### src/rtl/gpac_adc_ser.sv
// gpac_adc_ser: 4-channel 14-bit ADC serializer with frame clock, handshake and underrun tracking.
// Optional ramp test pattern is built in only when GPAC_ADC_SER_TESTPAT_EN is defined.
module gpac_adc_ser #(
  parameter int FCO_HIGH_BITS  = 7,
  parameter int UNDERRUN_CNT_W = 16
) (
  input  logic                      ADC_CLK,
  input  logic                      RST,
  input  logic                      ENABLE,
  input  logic                      TEST_MODE,
  input  logic [13:0]               DATA_IN0,
  input  logic [13:0]               DATA_IN1,
  input  logic [13:0]               DATA_IN2,
  input  logic [13:0]               DATA_IN3,
  input  logic                      DATA_VALID,
  output logic                      DATA_READY,
  output logic [3:0]                ADC_OUT,
  output logic                      ADC_FCO,
  output logic                      FRAME_START,
  output logic                      UNDERRUN,
  output logic [UNDERRUN_CNT_W-1:0] UNDERRUN_CNT
);
  // state   | meaning
  // IDLE    | outputs quiet, waiting for ENABLE
  // PRELOAD | one-cycle fetch of the first sample set, DATA_READY high
  // RUN     | serializing slots 0..13, reloading at slot 13 while enabled
  typedef enum logic [1:0] {IDLE = 2'd0, PRELOAD = 2'd1, RUN = 2'd2} state_t;

  localparam logic [3:0]                LAST_SLOT = 4'd13;
  localparam logic [3:0]                FCO_HI    = 4'(FCO_HIGH_BITS);
  localparam logic [UNDERRUN_CNT_W-1:0] CNT_MAX   = '1;

  state_t           state, state_nxt;
  logic [3:0]       bit_cnt, bit_cnt_nxt;
  logic [3:0][13:0] shreg, shreg_nxt;
  logic             load;
  logic             test_active;
  logic             underrun_nxt;
  logic [13:0]      ramp_val;
  logic [3:0]       adc_out_nxt;

`ifdef GPAC_ADC_SER_TESTPAT_EN
  logic [13:0] ramp;
  assign test_active = TEST_MODE;
  assign ramp_val    = ramp;

  always_ff @(posedge ADC_CLK or posedge RST) begin
    if (RST)                       ramp <= '0;
    else if (load && test_active)  ramp <= ramp + 14'd1;
  end
`else
  logic unused_test_mode;
  assign unused_test_mode = TEST_MODE;
  assign test_active      = 1'b0;
  assign ramp_val         = '0;
`endif

  always_comb begin
    state_nxt   = state;
    bit_cnt_nxt = bit_cnt;
    load        = 1'b0;
    case (state)
      IDLE: begin
        bit_cnt_nxt = 4'd0;
        if (ENABLE) state_nxt = PRELOAD;
      end
      PRELOAD: begin
        state_nxt   = RUN;
        bit_cnt_nxt = 4'd0;
        load        = 1'b1;
      end
      RUN: begin
        if (bit_cnt == LAST_SLOT) begin
          bit_cnt_nxt = 4'd0;
          if (ENABLE) load = 1'b1;
          else        state_nxt = IDLE;
        end else begin
          bit_cnt_nxt = bit_cnt + 4'd1;
        end
      end
      default: begin
        state_nxt   = IDLE;
        bit_cnt_nxt = 4'd0;
      end
    endcase
  end

  assign DATA_READY = load && !test_active;

  // A PRELOAD underrun has no earlier sample to repeat, so it sends zeros.
  always_comb begin
    shreg_nxt    = shreg;
    underrun_nxt = 1'b0;
    if (load) begin
      if (test_active) begin
        shreg_nxt = {4{ramp_val}};
      end else if (DATA_VALID) begin
        shreg_nxt = {DATA_IN3, DATA_IN2, DATA_IN1, DATA_IN0};
      end else begin
        underrun_nxt = 1'b1;
        if (state == PRELOAD) shreg_nxt = '0;
      end
    end
  end

  always_comb begin
    adc_out_nxt = '0;
    if (state_nxt == RUN)
      for (int i = 0; i < 4; i++) adc_out_nxt[i] = shreg_nxt[i][LAST_SLOT - bit_cnt_nxt];
  end

  always_ff @(posedge ADC_CLK or posedge RST) begin
    if (RST) begin
      state        <= IDLE;
      bit_cnt      <= '0;
      shreg        <= '0;
      ADC_OUT      <= '0;
      ADC_FCO      <= 1'b0;
      FRAME_START  <= 1'b0;
      UNDERRUN     <= 1'b0;
      UNDERRUN_CNT <= '0;
    end else begin
      state       <= state_nxt;
      bit_cnt     <= bit_cnt_nxt;
      shreg       <= shreg_nxt;
      ADC_OUT     <= adc_out_nxt;
      ADC_FCO     <= (state_nxt == RUN) && (bit_cnt_nxt < FCO_HI);
      FRAME_START <= (state_nxt == RUN) && (bit_cnt_nxt == 4'd0);
      UNDERRUN    <= underrun_nxt;
      if (underrun_nxt && (UNDERRUN_CNT != CNT_MAX))
        UNDERRUN_CNT <= UNDERRUN_CNT + UNDERRUN_CNT_W'(1);
    end
  end

endmodule

### config.mk
export PLATFORM = asap7
export DESIGN_NAME = gpac_adc_ser
export DESIGN_NICKNAME = d
export VERILOG_FILES = /design/src/rtl/gpac_adc_ser.sv
export SDC_FILE = /design/constraint.sdc
export NUM_CORES = 1
export LEC_CHECK = 0
export BUFFER_PORTS_ARGS = -buffer_cell BUFx2_ASAP7_75t_R
export CORE_UTILIZATION = 50
export CORNER = WC
export CTS_CLUSTER_DIAMETER = 30
export DETAILED_ROUTE_END_ITERATION = 16
export GPL_TIMING_DRIVEN = 0
export PLACE_DENSITY = 0.71
export RECOVER_POWER = 25
export SYNTH_ARGS = -nofsm -noshare
export SYNTH_HDL_FRONTEND = slang
export SYNTH_SLANG_ARGS = --single-unit
### constraint.sdc
# times in ps, capacitances in fF
create_clock -name ADC_CLK -period 880 [get_ports ADC_CLK]
set_input_delay 176 -clock ADC_CLK [delete_from_list [all_inputs] [get_ports ADC_CLK]]
set_output_delay 176 -clock ADC_CLK [all_outputs]
set_load 1 [all_outputs]
# Word level (Yosys, flattened, before mapping)
# Index checks and enable logic that the tools add are counted.
[totals]
ff_bits = 85
in_bits = 61
word_cells = 49
[op_classes]
n_addsub = 3
magnitude_cmp = 2
eq_ne = 5
muxes = 23
reduce_logical = 5
[ops]
columns = ["op", "n"]
rows = [
  ["two-way mux 56 bit", 3],
  ["adder 16 x 1 -> 16 bit (second input constant)", 1],
  ["binary-select mux 1 bit (select 4 bit)", 4],
  ["!= test 16 bit (second input constant)", 1],
  ["two-way mux 4 bit", 3],
  ["two-way mux 1 bit", 8],
  ["two-way mux 2 bit", 3],
  ["one-hot mux 2 bit (3 select lines)", 1],
  ["< comparator 4 x 5 -> 1 bit (second input constant)", 1],
  ["adder 4 x 1 -> 4 bit (second input constant)", 1],
  ["== test 2 bit (second input constant)", 2],
  ["== test 4 bit (second input constant)", 1],
  ["zero test 4 bit", 1],
  ["< comparator 4 x 3 -> 1 bit (second input constant)", 1],
  ["subtractor 4 bit (first input constant)", 1],
  ["logical AND 1 bit", 3],
  ["== test 2 x 1 -> 1 bit (second input constant)", 1],
  ["zero test 2 bit", 1],
  ["one-hot mux 1 bit (2 select lines)", 1],
]

# Depth between registers and ports, before layout
# Gate-level depths: netlist (run 1).
[logic_depth]
ltp_word = 7
ltp_mapped = 10
depth_no_buf = 7

# Least setup slack after synthesis (run 1)
# OpenSTA, ideal clock, no wires.
[synth_path]
path_type = "reg-to-reg"
startpoint = "register UNDERRUN_CNT[1]"
endpoint = "register UNDERRUN_CNT[6]"
setup_ps = 37.7
arrival_ps = 607.0
required_time_ps = 842.3
path_slack_ps = 235.3
stages_incl_launch_ff = 9
n_path_buf = 1
period_less_slack_ps = 644.7
cell_sequence = "DFFASRHQNx1 OR5x2 OR5x2 OR4x1 OR5x1 NAND2x2 BUFx12f OR3x2 XNOR2x1"
[synth_between]
elab_chain_cells = 2
elab_cells_between_ends = 3
classes_between = "add/sub (1); eq/ne (1); reduce/logical (1)"
[synth_rtl]
columns = ["element", "line_no", "rtl"]
rows = [
  ["start: declaration", "21", "output logic [UNDERRUN_CNT_W-1:0] UNDERRUN_CNT"],
  ["start signal: assignment", "131", "UNDERRUN_CNT <= UNDERRUN_CNT + UNDERRUN_CNT_W'(1);"],
  ["parallel branches: the longest is 2 deep, another holds adder 16 x 1 -> 16 bit", "--", ""],
]
# Several ways; the timed one is not identified.
# A chain may end at the register's enable or synchronous reset.

# Final worst setup path (run 1)
[layout_path]
startpoint = "register UNDERRUN_CNT[1]"
endpoint = "register UNDERRUN_CNT[10]"
# Same word-level chain as after synthesis.

==> results_dict.tcl, run 1 <==
set metrics [dict create \
    area_growth_pct 21.6 \
    placed_area_um2 77.4 \
    cp.required_ps 943 \
    route.m4.wl_um 171 \
    rsz0062_at_grt "false" \
    synth-seq-cells 85 \
    fmax_mhz 1460 \
    maxCapViolations 0 \
    hp-class "flip-flop to flip-flop" \
    multiInputGateArea_um2 22.4 \
    synth-seq-area-share_pct 49.9 \
    route.detailed.drc 0 \
    dieArea_um2 179 \
    fin_setup_tns_ps 0 \
    dpl_worst_slack_ps 203 \
    critical_path.top_delay_family "simple AND/OR/NAND/NOR gates" \
    htreeDepth 3 \
    cts_hold_buffers 0 \
    r2r_slack_ps 197 \
    drv_slew 28 \
    num_io_pins 85 \
    totalPowerFinal_uw 341 \
    critPathKind "flip-flop to flip-flop" \
    period_needed_ps 683 \
    setup_viol 0 \
    yosys-top-cells-area "DFFASRHQNx1 (50%), AO32x1 (10%), BUFx2 (9.0%)" \
    skew_ps 5.72 \
    initial_core_util_pct 51.5 \
    place.detailed.hpwl_um 1020 \
    min_from "UNDERRUN_CNT[15]$_DFFE_PP0P_" \
    maxSlewHeadroom_pct -7.56 \
    grt_max_degree 32 \
    cp.arrival_ps 746 \
    cts-root-buf "BUFx4" \
    fin_nets 694 \
    ant_nets 0 \
    ir_drop_mv 1.43 \
    seqCellArea_um2 32.2 \
    row_count 41 \
    synth.largest_area_cell "DFFASRHQNx1" \
    r2r_end "UNDERRUN_CNT[10]$_DFFE_PP0P_" \
    overflow 0 \
    wl_per_cell_um 1.84 \
    end_kind "flip-flop" \
    place.gp.congestion 0.607 \
    grt_pass1_vias 4358 \
    critPathMaxStageDelay_ps 124 \
    yosysWarnings 1 \
    grt_pass1_wl_um 2130 \
    wl_m3_um 588 \
    worst-r2r-cell-count 8 \
    crit_fanout 10 \
    die_h_um 13.4 \
    power_density_nw_per_um2 4340 \
    drt-initial-drc-count 181 \
    ys_top_cells_by_count "INVx1 (89), DFFASRHQNx1 (85), BUFx2 (80), AO32x1 (58), AO21x1 (27)" \
    wl_um 1320 \
    fillers 719 \
    die_w_um 13.4 \
    clock_path_buffers 2 \
    cp_num_buf_inv 1 \
    syn_inst 453 \
    cts_resized 0 \
    final_cell_area_um2 78.6 \
    drive_above_1_share_pct 38.6 \
    core_area_um2 126 \
    p_leak_nw 771 \
    track_usage_pct 9.31 \
    hold_end "UNDERRUN_CNT[15]$_DFFE_PP0P_" \
    period_share_pct 77.7 \
    async_reset_ff_share_pct 100 \
    cpMostUsedCell "OR5x2" \
    syn-cell-area_um2 64.6 \
    min_delay_path_depth 1 \
    crit_chain "OR5x2, OR5x2, OR4x1, OR5x1, NAND2x2, BUFx12f, OR3x2, XNOR2x1" \
    worst_pin_slew_ps 344 \
    drtPass1Iterations 4 \
    fin_ws_ps 197 \
    status "complete, but fails checks" \
    synth.distinct_cells 32 \
    avgViaCountPerCell 6.70 \
    cts_tree "built" \
    cp-start-kind "flip-flop" \
    postCtsSetupBuffers 0 \
    clock_sinks 85 \
    cp.depth 8 \
    fin_util_pct 62.6 \
    cp_slowest_cell "DFFASRHQNx1" \
    violations "slew limit" \
    clk_latency_ps 92 \
    synth.most_common_cell "INVx1" \
    io_buffers 83 \
    reg2reg_from "UNDERRUN_CNT[1]$_DFFE_PP0P_" \
    clkTransAtPathRegs_ps 36 \
    cts-buffers-inserted 9 \
    yosys.area.top_type_share_pct 49.9 \
    wl_m2_um 502 \
    antenna_cells 0 \
    via_count 4818 \
    syn_avg_cell_area_um2 0.143 \
    yosys_most_used_dff "DFFASRHQNx1" \
    hold_violations 0 \
]
[registers in the layout, summed over array words and instances (netlist names)]
signal / cells
shreg: 56
UNDERRUN_CNT: 16
ADC_OUT: 4
bit_cnt: 4
state: 2
ADC_FCO: 1
FRAME_START: 1
UNDERRUN: 1
[layer usage]
metal  global-route usage [%]  share of wire, %  vias to the layer above
M7                          0                 0                        -
M6                          0                 0                        0
M5                       3.82               4.7                        0
M4                       2.44                13                       61
M3                       16.4                44                      373
M2                       23.7                38                     2587
M1                          -                 -                     1797
[stage by stage]
stage                     hold WS, ps  std cells
final                            84.4        719
after global routing             87.6        719
after CTS                        86.3        719
after detailed placement         86.6        704
after global placement           85.2        702
after floorplan                  81.4        537
[kinds of logic after synthesis]
kind of cell	share of synthesized area, %
AO/OA/AOI/OAI	22.4
AND/OR/NAND/NOR	8.91
other	0.0677
flip-flops	49.9
buffers and inverters	15.5
XOR/XNOR	3.32
[cell type report]
class,instances,share of cell area (%)
well taps,82,3.04
flip-flops and latches,85,41.0
multi-input cells,197,28.4
tie cells,85,4.73
clock buffers,15,2.19
plain buffers,81,7.76
repair buffers,85,7.88
inverters,89,4.95
[how the worst max path moves through the flow]
stage,startpoint,to,slack [ps]
after floorplan,UNDERRUN_CNT[1]$_DFFE_PP0P_,UNDERRUN_CNT[6]$_DFFE_PP0P_,235
after global placement,RST,shreg[11]$_DFF_PP0_,173
after detailed placement,UNDERRUN_CNT[1]$_DFFE_PP0P_,UNDERRUN_CNT[6]$_DFFE_PP0P_,203
after CTS,UNDERRUN_CNT[1]$_DFFE_PP0P_,UNDERRUN_CNT[13]$_DFFE_PP0P_,200
after global routing,UNDERRUN_CNT[1]$_DFFE_PP0P_,UNDERRUN_CNT[10]$_DFFE_PP0P_,182
final,UNDERRUN_CNT[1]$_DFFE_PP0P_,UNDERRUN_CNT[10]$_DFFE_PP0P_,197
[layout by cell type, fill, tap and decap left out, types with 5 or more instances in the layout]
cell	instances
AO21x1	27
OA211x2	17
BUFx4	9
AND2x2	13
TIEHIx1	85
OR5x2	5
NAND2x1	6
DFFASRHQNx1	85
INVx1	89
AO221x1	7
BUFx2	168
OR4x1	7
XNOR2x2	9
AO32x1	58
OR3x1	6
OAI21x1	5
[where the power goes]
| part | switching (mW) | internal (mW) |
|---|---|---|
| registers | 0.0109 | 0.111 |
| clock network | 0.0278 | 0.0274 |
| logic | 0.0757 | 0.0874 |
| total | 0.114 | 0.226 |
(Power assumes the default switching activity.)
==> run 2: changes to the inputs <==
==> constraint.sdc (replaced) <==
# times in ps, capacitances in fF
create_clock -name ADC_CLK -period 680 [get_ports ADC_CLK]
set_input_delay 136 -clock ADC_CLK [delete_from_list [all_inputs] [get_ports ADC_CLK]]
set_output_delay 136 -clock ADC_CLK [all_outputs]
set_load 1 [all_outputs]
==> results_dict.tcl, run 2 (synthesized netlist as in run 1, its figures left out) <==
set metrics [dict create \
    largest-register "shreg" \
    multiInputGateArea_um2 22.4 \
    dpl_worst_slack_ps 2.50 \
    place.gp.congestion 0.607 \
    ant_nets 0 \
    r2r_slack_ps 16 \
    antenna_cells 0 \
    cp_num_buf_inv 1 \
    critical_path.top_delay_family "simple AND/OR/NAND/NOR gates" \
    cts_tree "built" \
    via_count 4814 \
    drt-initial-drc-count 161 \
    cp-start-kind "flip-flop" \
    switching_share_pct 33.5 \
    critPathKind "flip-flop to flip-flop" \
    seq_power_share_pct 35.4 \
    crit_fanout 10 \
    p_int_uw 295 \
    fmax_mhz 1510 \
    maxSlewHeadroom_pct -8.44 \
    seqCellArea_um2 32.2 \
    r2r_end "UNDERRUN_CNT[10]$_DFFE_PP0P_" \
    cp.depth 8 \
    cp.required_ps 743 \
    fin_setup_tns_ps 0 \
    clk_latency_ps 93 \
    core_area_um2 126 \
    fin_util_pct 62.9 \
    io_buffers 83 \
    drive_above_1_share_pct 39.1 \
    wl_um 1330 \
    num_io_pins 85 \
    avgViaCountPerCell 6.65 \
    grt_pass1_vias 4364 \
    end_kind "flip-flop" \
    clock_power_share_pct 16.1 \
    ir_drop_mv 1.85 \
    worst_pin_slew_ps 347 \
    cpMostUsedCell "OR5x2" \
    fillers 717 \
    die_w_um 13.4 \
    clock_path_buffers 2 \
    reg2reg_from "UNDERRUN_CNT[2]$_DFFE_PP0P_" \
    worst-r2r-cell-count 8 \
    largest_register_ffs 56 \
    area_growth_pct 22.2 \
    fin_nets 699 \
    period_share_pct 97.6 \
    cts-buffers-inserted 9 \
    hp-class "input port to flip-flop" \
    totalPowerFinal_uw 445 \
    clkTransAtPathRegs_ps 36 \
    power_density_nw_per_um2 5630 \
    p_comb_share_pct 48.5 \
    maxCapViolations 0 \
    route.detailed.drc 0 \
    wl_per_cell_um 1.84 \
    cp_slowest_cell "DFFASRHQNx1" \
    placed_cells 704 \
    drv_slew 28 \
    cts-root-buf "BUFx4" \
    clock_sinks 85 \
    violations "slew limit" \
    cp.arrival_ps 726 \
    startpoint "UNDERRUN_CNT[2]$_DFFE_PP0P_" \
    place.detailed.hpwl_um 1020 \
    grt_pass1_wl_um 2130 \
    critPathMaxStageDelay_ps 111 \
    htreeDepth 3 \
    drtPass1Iterations 3 \
    row_count 41 \
    dieArea_um2 179 \
    cts_resized 0 \
    setup_viol 0 \
    instances_no_fill 724 \
    status "complete, but fails checks" \
    fin_ws_ps 16.5 \
    rsz0062_at_grt "false" \
    track_usage_pct 9.32 \
    die_h_um 13.4 \
    crit_chain "OR5x2, OR5x2, OR4x1, OR5x1, NAND2x2, BUFx12f, OR3x2, XNOR2x1" \
    period_needed_ps 664 \
    skew_ps 5.68 \
    cp-endpoint "UNDERRUN_CNT[10]$_DFFE_PP0P_" \
    p_leak_nw 777 \
    hold_violations 0 \
    top_regs "shreg x56, UNDERRUN_CNT x16" \
    cts_hold_buffers 0 \
    power.switching_uw 149 \
    grt_max_degree 32 \
    layout_commonest_cell "BUFx2" \
    final_cell_mix "BUFx2 (172), INVx1 (89), DFFASRHQNx1 (85), TIEHIx1 (85), AO32x1 (58)" \
    overflow 0 \
    initial_core_util_pct 51.5 \
]
[run 2: repair_timing]
| item | in CTS | in global routing |
|---|---|---|
| pin swaps | 0 | 1 |
| setup buffers | 1 | 4 |
| endpoints found under the hold margin | 0 | 0 |
| endpoints found under the setup margin | 2 | 8 |
[run 2: stage by stage]
step                cell area [um^2]  hold slack, ps
global placement                76.7            85.2
floorplan                       68.3            81.4
global route                    79.0            60.7
detailed placement              77.4            86.6
finish                          79.0            67.9
CTS                             79.2            61.7
[run 2: how the worst min path moves through the flow]
| stage | start | end | cells past startpoint |
|---|---|---|---|
| after global routing | ENABLE | state[0]$_DFF_PP0_ | 2 |
| after floorplan | UNDERRUN_CNT[15]$_DFFE_PP0P_ | UNDERRUN_CNT[15]$_DFFE_PP0P_ | 1 |
| after global placement | UNDERRUN_CNT[15]$_DFFE_PP0P_ | UNDERRUN_CNT[15]$_DFFE_PP0P_ | 1 |
| after CTS | RST | UNDERRUN_CNT[0]$_DFFE_PP0P_ | 2 |
| after detailed placement | UNDERRUN_CNT[15]$_DFFE_PP0P_ | UNDERRUN_CNT[15]$_DFFE_PP0P_ | 1 |
| final | ENABLE | state[0]$_DFF_PP0_ | 2 |
[run 2: power by group through the flow]
stage	sequential (mW)	combinational, mW	clock, mW
6_report	0.157	0.216	0.0714
5_1_grt	0.159	0.227	0.0763
4_1_cts	0.158	0.214	0.0722
3_5_place_dp	0.162	0.211	0
3_3_place_gp	0.161	0.208	0
2_1_floorplan	0.160	0.177	0
[run 2: metal layers]
metal / global-route usage [%] / routed length (um)
M3: 16.4 / 594
M7: 0 / 0
M4: 2.44 / 160
M2: 23.7 / 520
M6: 0 / 0
M5: 3.82 / 57
[run 2: layout make-up]
class	instances	area share, %
plain buffers	81	7.72
flip-flops and latches	85	40.8
well taps	82	3.03
clock buffers	15	2.18
repair buffers	90	8.33
multi-input cells	197	28.3
inverters	89	4.93
tie cells	85	4.71
==> run 3: changes to the inputs <==
--- a/config.mk
+++ b/config.mk
@@ -10,7 +10,6 @@
 export CORNER = WC
 export CTS_CLUSTER_DIAMETER = 30
 export DETAILED_ROUTE_END_ITERATION = 16
-export GPL_TIMING_DRIVEN = 0
 export PLACE_DENSITY = 0.71
 export RECOVER_POWER = 25
 export SYNTH_ARGS = -nofsm -noshare
==> results_dict.tcl, run 3 (synthesized netlist as in run 1, its figures left out) <==
set metrics [dict create \
    cp.required_ps 745 \
    p_int_uw 263 \
    fmax_mhz 1510 \
    top_regs "shreg x56, UNDERRUN_CNT x16" \
    layout_commonest_cell "BUFx2" \
    fin_nets 622 \
    htreeDepth 3 \
    ir_drop_mv 1.68 \
    ant_nets 0 \
    period_share_pct 97.1 \
    crit_fanout 16 \
    num_io_pins 85 \
    cts-root-buf "BUFx4" \
    fin_setup_tns_ps 0 \
    clock_power_share_pct 17.9 \
    wl_per_cell_um 1.95 \
    dieArea_um2 179 \
    clk_latency_ps 93 \
    grt_pass1_wl_um 2040 \
    cp_slowest_cell "DFFASRHQNx1" \
    cp-start-kind "flip-flop" \
    reg2reg_from "UNDERRUN_CNT[2]$_DFFE_PP0P_" \
    p_leak_nw 663 \
    hold_violations 0 \
    maxSlewHeadroom_pct 15.0 \
    min_from "DATA_IN0[8]" \
    place.detailed.hpwl_um 952 \
    cts_hold_buffers 0 \
    hp-class "input port to flip-flop" \
    postCtsSetupBuffers 0 \
    grt_pass1_vias 4167 \
    drtPass1Iterations 4 \
    drt-initial-drc-count 174 \
    maxCapViolations 0 \
    io_buffers 83 \
    row_count 41 \
    startpoint "UNDERRUN_CNT[2]$_DFFE_PP0P_" \
    place.gp.congestion 0.603 \
    route.detailed.drc 0 \
    cp.arrival_ps 725 \
    worst_pin_slew_ps 272 \
    largest_register_ffs 56 \
    p_comb_share_pct 43.5 \
    skew_ps 6.16 \
    seq_power_share_pct 38.6 \
    area_growth_pct 13.6 \
    core_area_um2 126 \
    cts_tree "built" \
    clock_path_buffers 2 \
    drv_slew 0 \
    end_kind "flip-flop" \
    critPathKind "flip-flop to flip-flop" \
    status "completed" \
    final_cell_area_um2 73.4 \
    switching_share_pct 35.2 \
    clkTransAtPathRegs_ps 39 \
    setup_viol 0 \
    period_needed_ps 660 \
    overflow 0 \
    fillers 654 \
    critPathMaxStageDelay_ps 112 \
    power.switching_uw 143 \
    largest-register "shreg" \
    die_h_um 13.4 \
    cpMostUsedCell "OR5x2" \
    track_usage_pct 8.89 \
    clock_sinks 85 \
    avgViaCountPerCell 7.02 \
    placed_area_um2 71.5 \
    cts-buffers-inserted 9 \
    rsz0062_at_grt "false" \
    via_count 4551 \
    crit_chain "OR5x2, OR5x2, OR4x1, OR5x1, NAND2x2, OR5x2, XNOR2x2" \
    die_w_um 13.4 \
    final_cell_mix "BUFx2 (93), INVx1 (88), DFFASRHQNx1 (85), TIEHIx1 (85), AO32x1 (58)" \
    drive_above_1_share_pct 31.1 \
    power_density_nw_per_um2 5540 \
    wl_um 1270 \
    initial_core_util_pct 51.5 \
    grt_max_degree 71 \
    antenna_cells 0 \
    cts_resized 0 \
]
-- run 3: metrics by stage --
step	worst slack, ps	utilization [%]	std cells	hold WS [ps]	total power, mW
2_1_floorplan	35.3	-	537	81.4	0.337
3_3_place_gp	39.3	57.0	632	86.4	0.332
3_5_place_dp	29.3	57.0	632	86.3	0.336
4_1_cts	19.8	58.4	648	63.0	0.407
5_1_grt	8.59	58.4	648	58.7	0.423
6_report	19.9	58.4	648	64.7	0.407
-- run 3: worst max-delay path: cells and delay by family (launching register included) --
family / cells / cell delay, ps
AND/OR/NAND/NOR: 6 / 480
flip-flops: 1 / 112
XOR/XNOR: 1 / 34
-- run 3: power groups by stage --
stage / clock network [mW] / logic [mW] / registers (mW)
detailed placement: 0 / 0.176 / 0.160
finish: 0.0727 / 0.177 / 0.157
floorplan: 0 / 0.177 / 0.160
global placement: 0 / 0.173 / 0.159
global route: 0.0774 / 0.187 / 0.159
CTS: 0.0737 / 0.176 / 0.157
-- run 3: final timing paths --
kind / endpoint / slack, ps / depth (start not counted)
hold / removal: shreg[8]$_DFF_PP0_ / 65 / 2
setup / recovery: UNDERRUN_CNT[4]$_DFFE_PP0P_ / 20 / 7
hold reg to reg: UNDERRUN_CNT[15]$_DFFE_PP0P_ / 84 / 1
setup reg to reg: UNDERRUN_CNT[4]$_DFFE_PP0P_ / 20 / 7
max in group asynchronous: UNDERRUN_CNT[3]$_DFFE_PP0P_ / 403 / 3
min in group asynchronous: shreg[42]$_DFF_PP0_ / 85 / 2
-- run 3: cell type report --
type / count / area, um^2 / area share [%]
flip-flops and latches: 85 / 32.2 / 43.9
repair buffers: 94 / 6.93 / 9.44
well taps: 82 / 2.39 / 3.26
clock buffers: 12 / 1.47 / 2.01
clock inverters: 4 / 0.350 / 0.477
multi-input cells: 197 / 22.4 / 30.5
inverters: 89 / 3.94 / 5.37
tie cells: 85 / 3.72 / 5.07
-- run 3: metal layers --
metal | wire (um) | track usage [%] | vias to the layer above
M2 | 472 | 21.9 | 2476
M4 | 168 | 2.62 | 47
M3 | 568 | 16.1 | 376
M7 | 0 | 0 | -
M6 | 0 | 0 | 0
M5 | 57 | 3.65 | 0
M1 | - | - | 1652
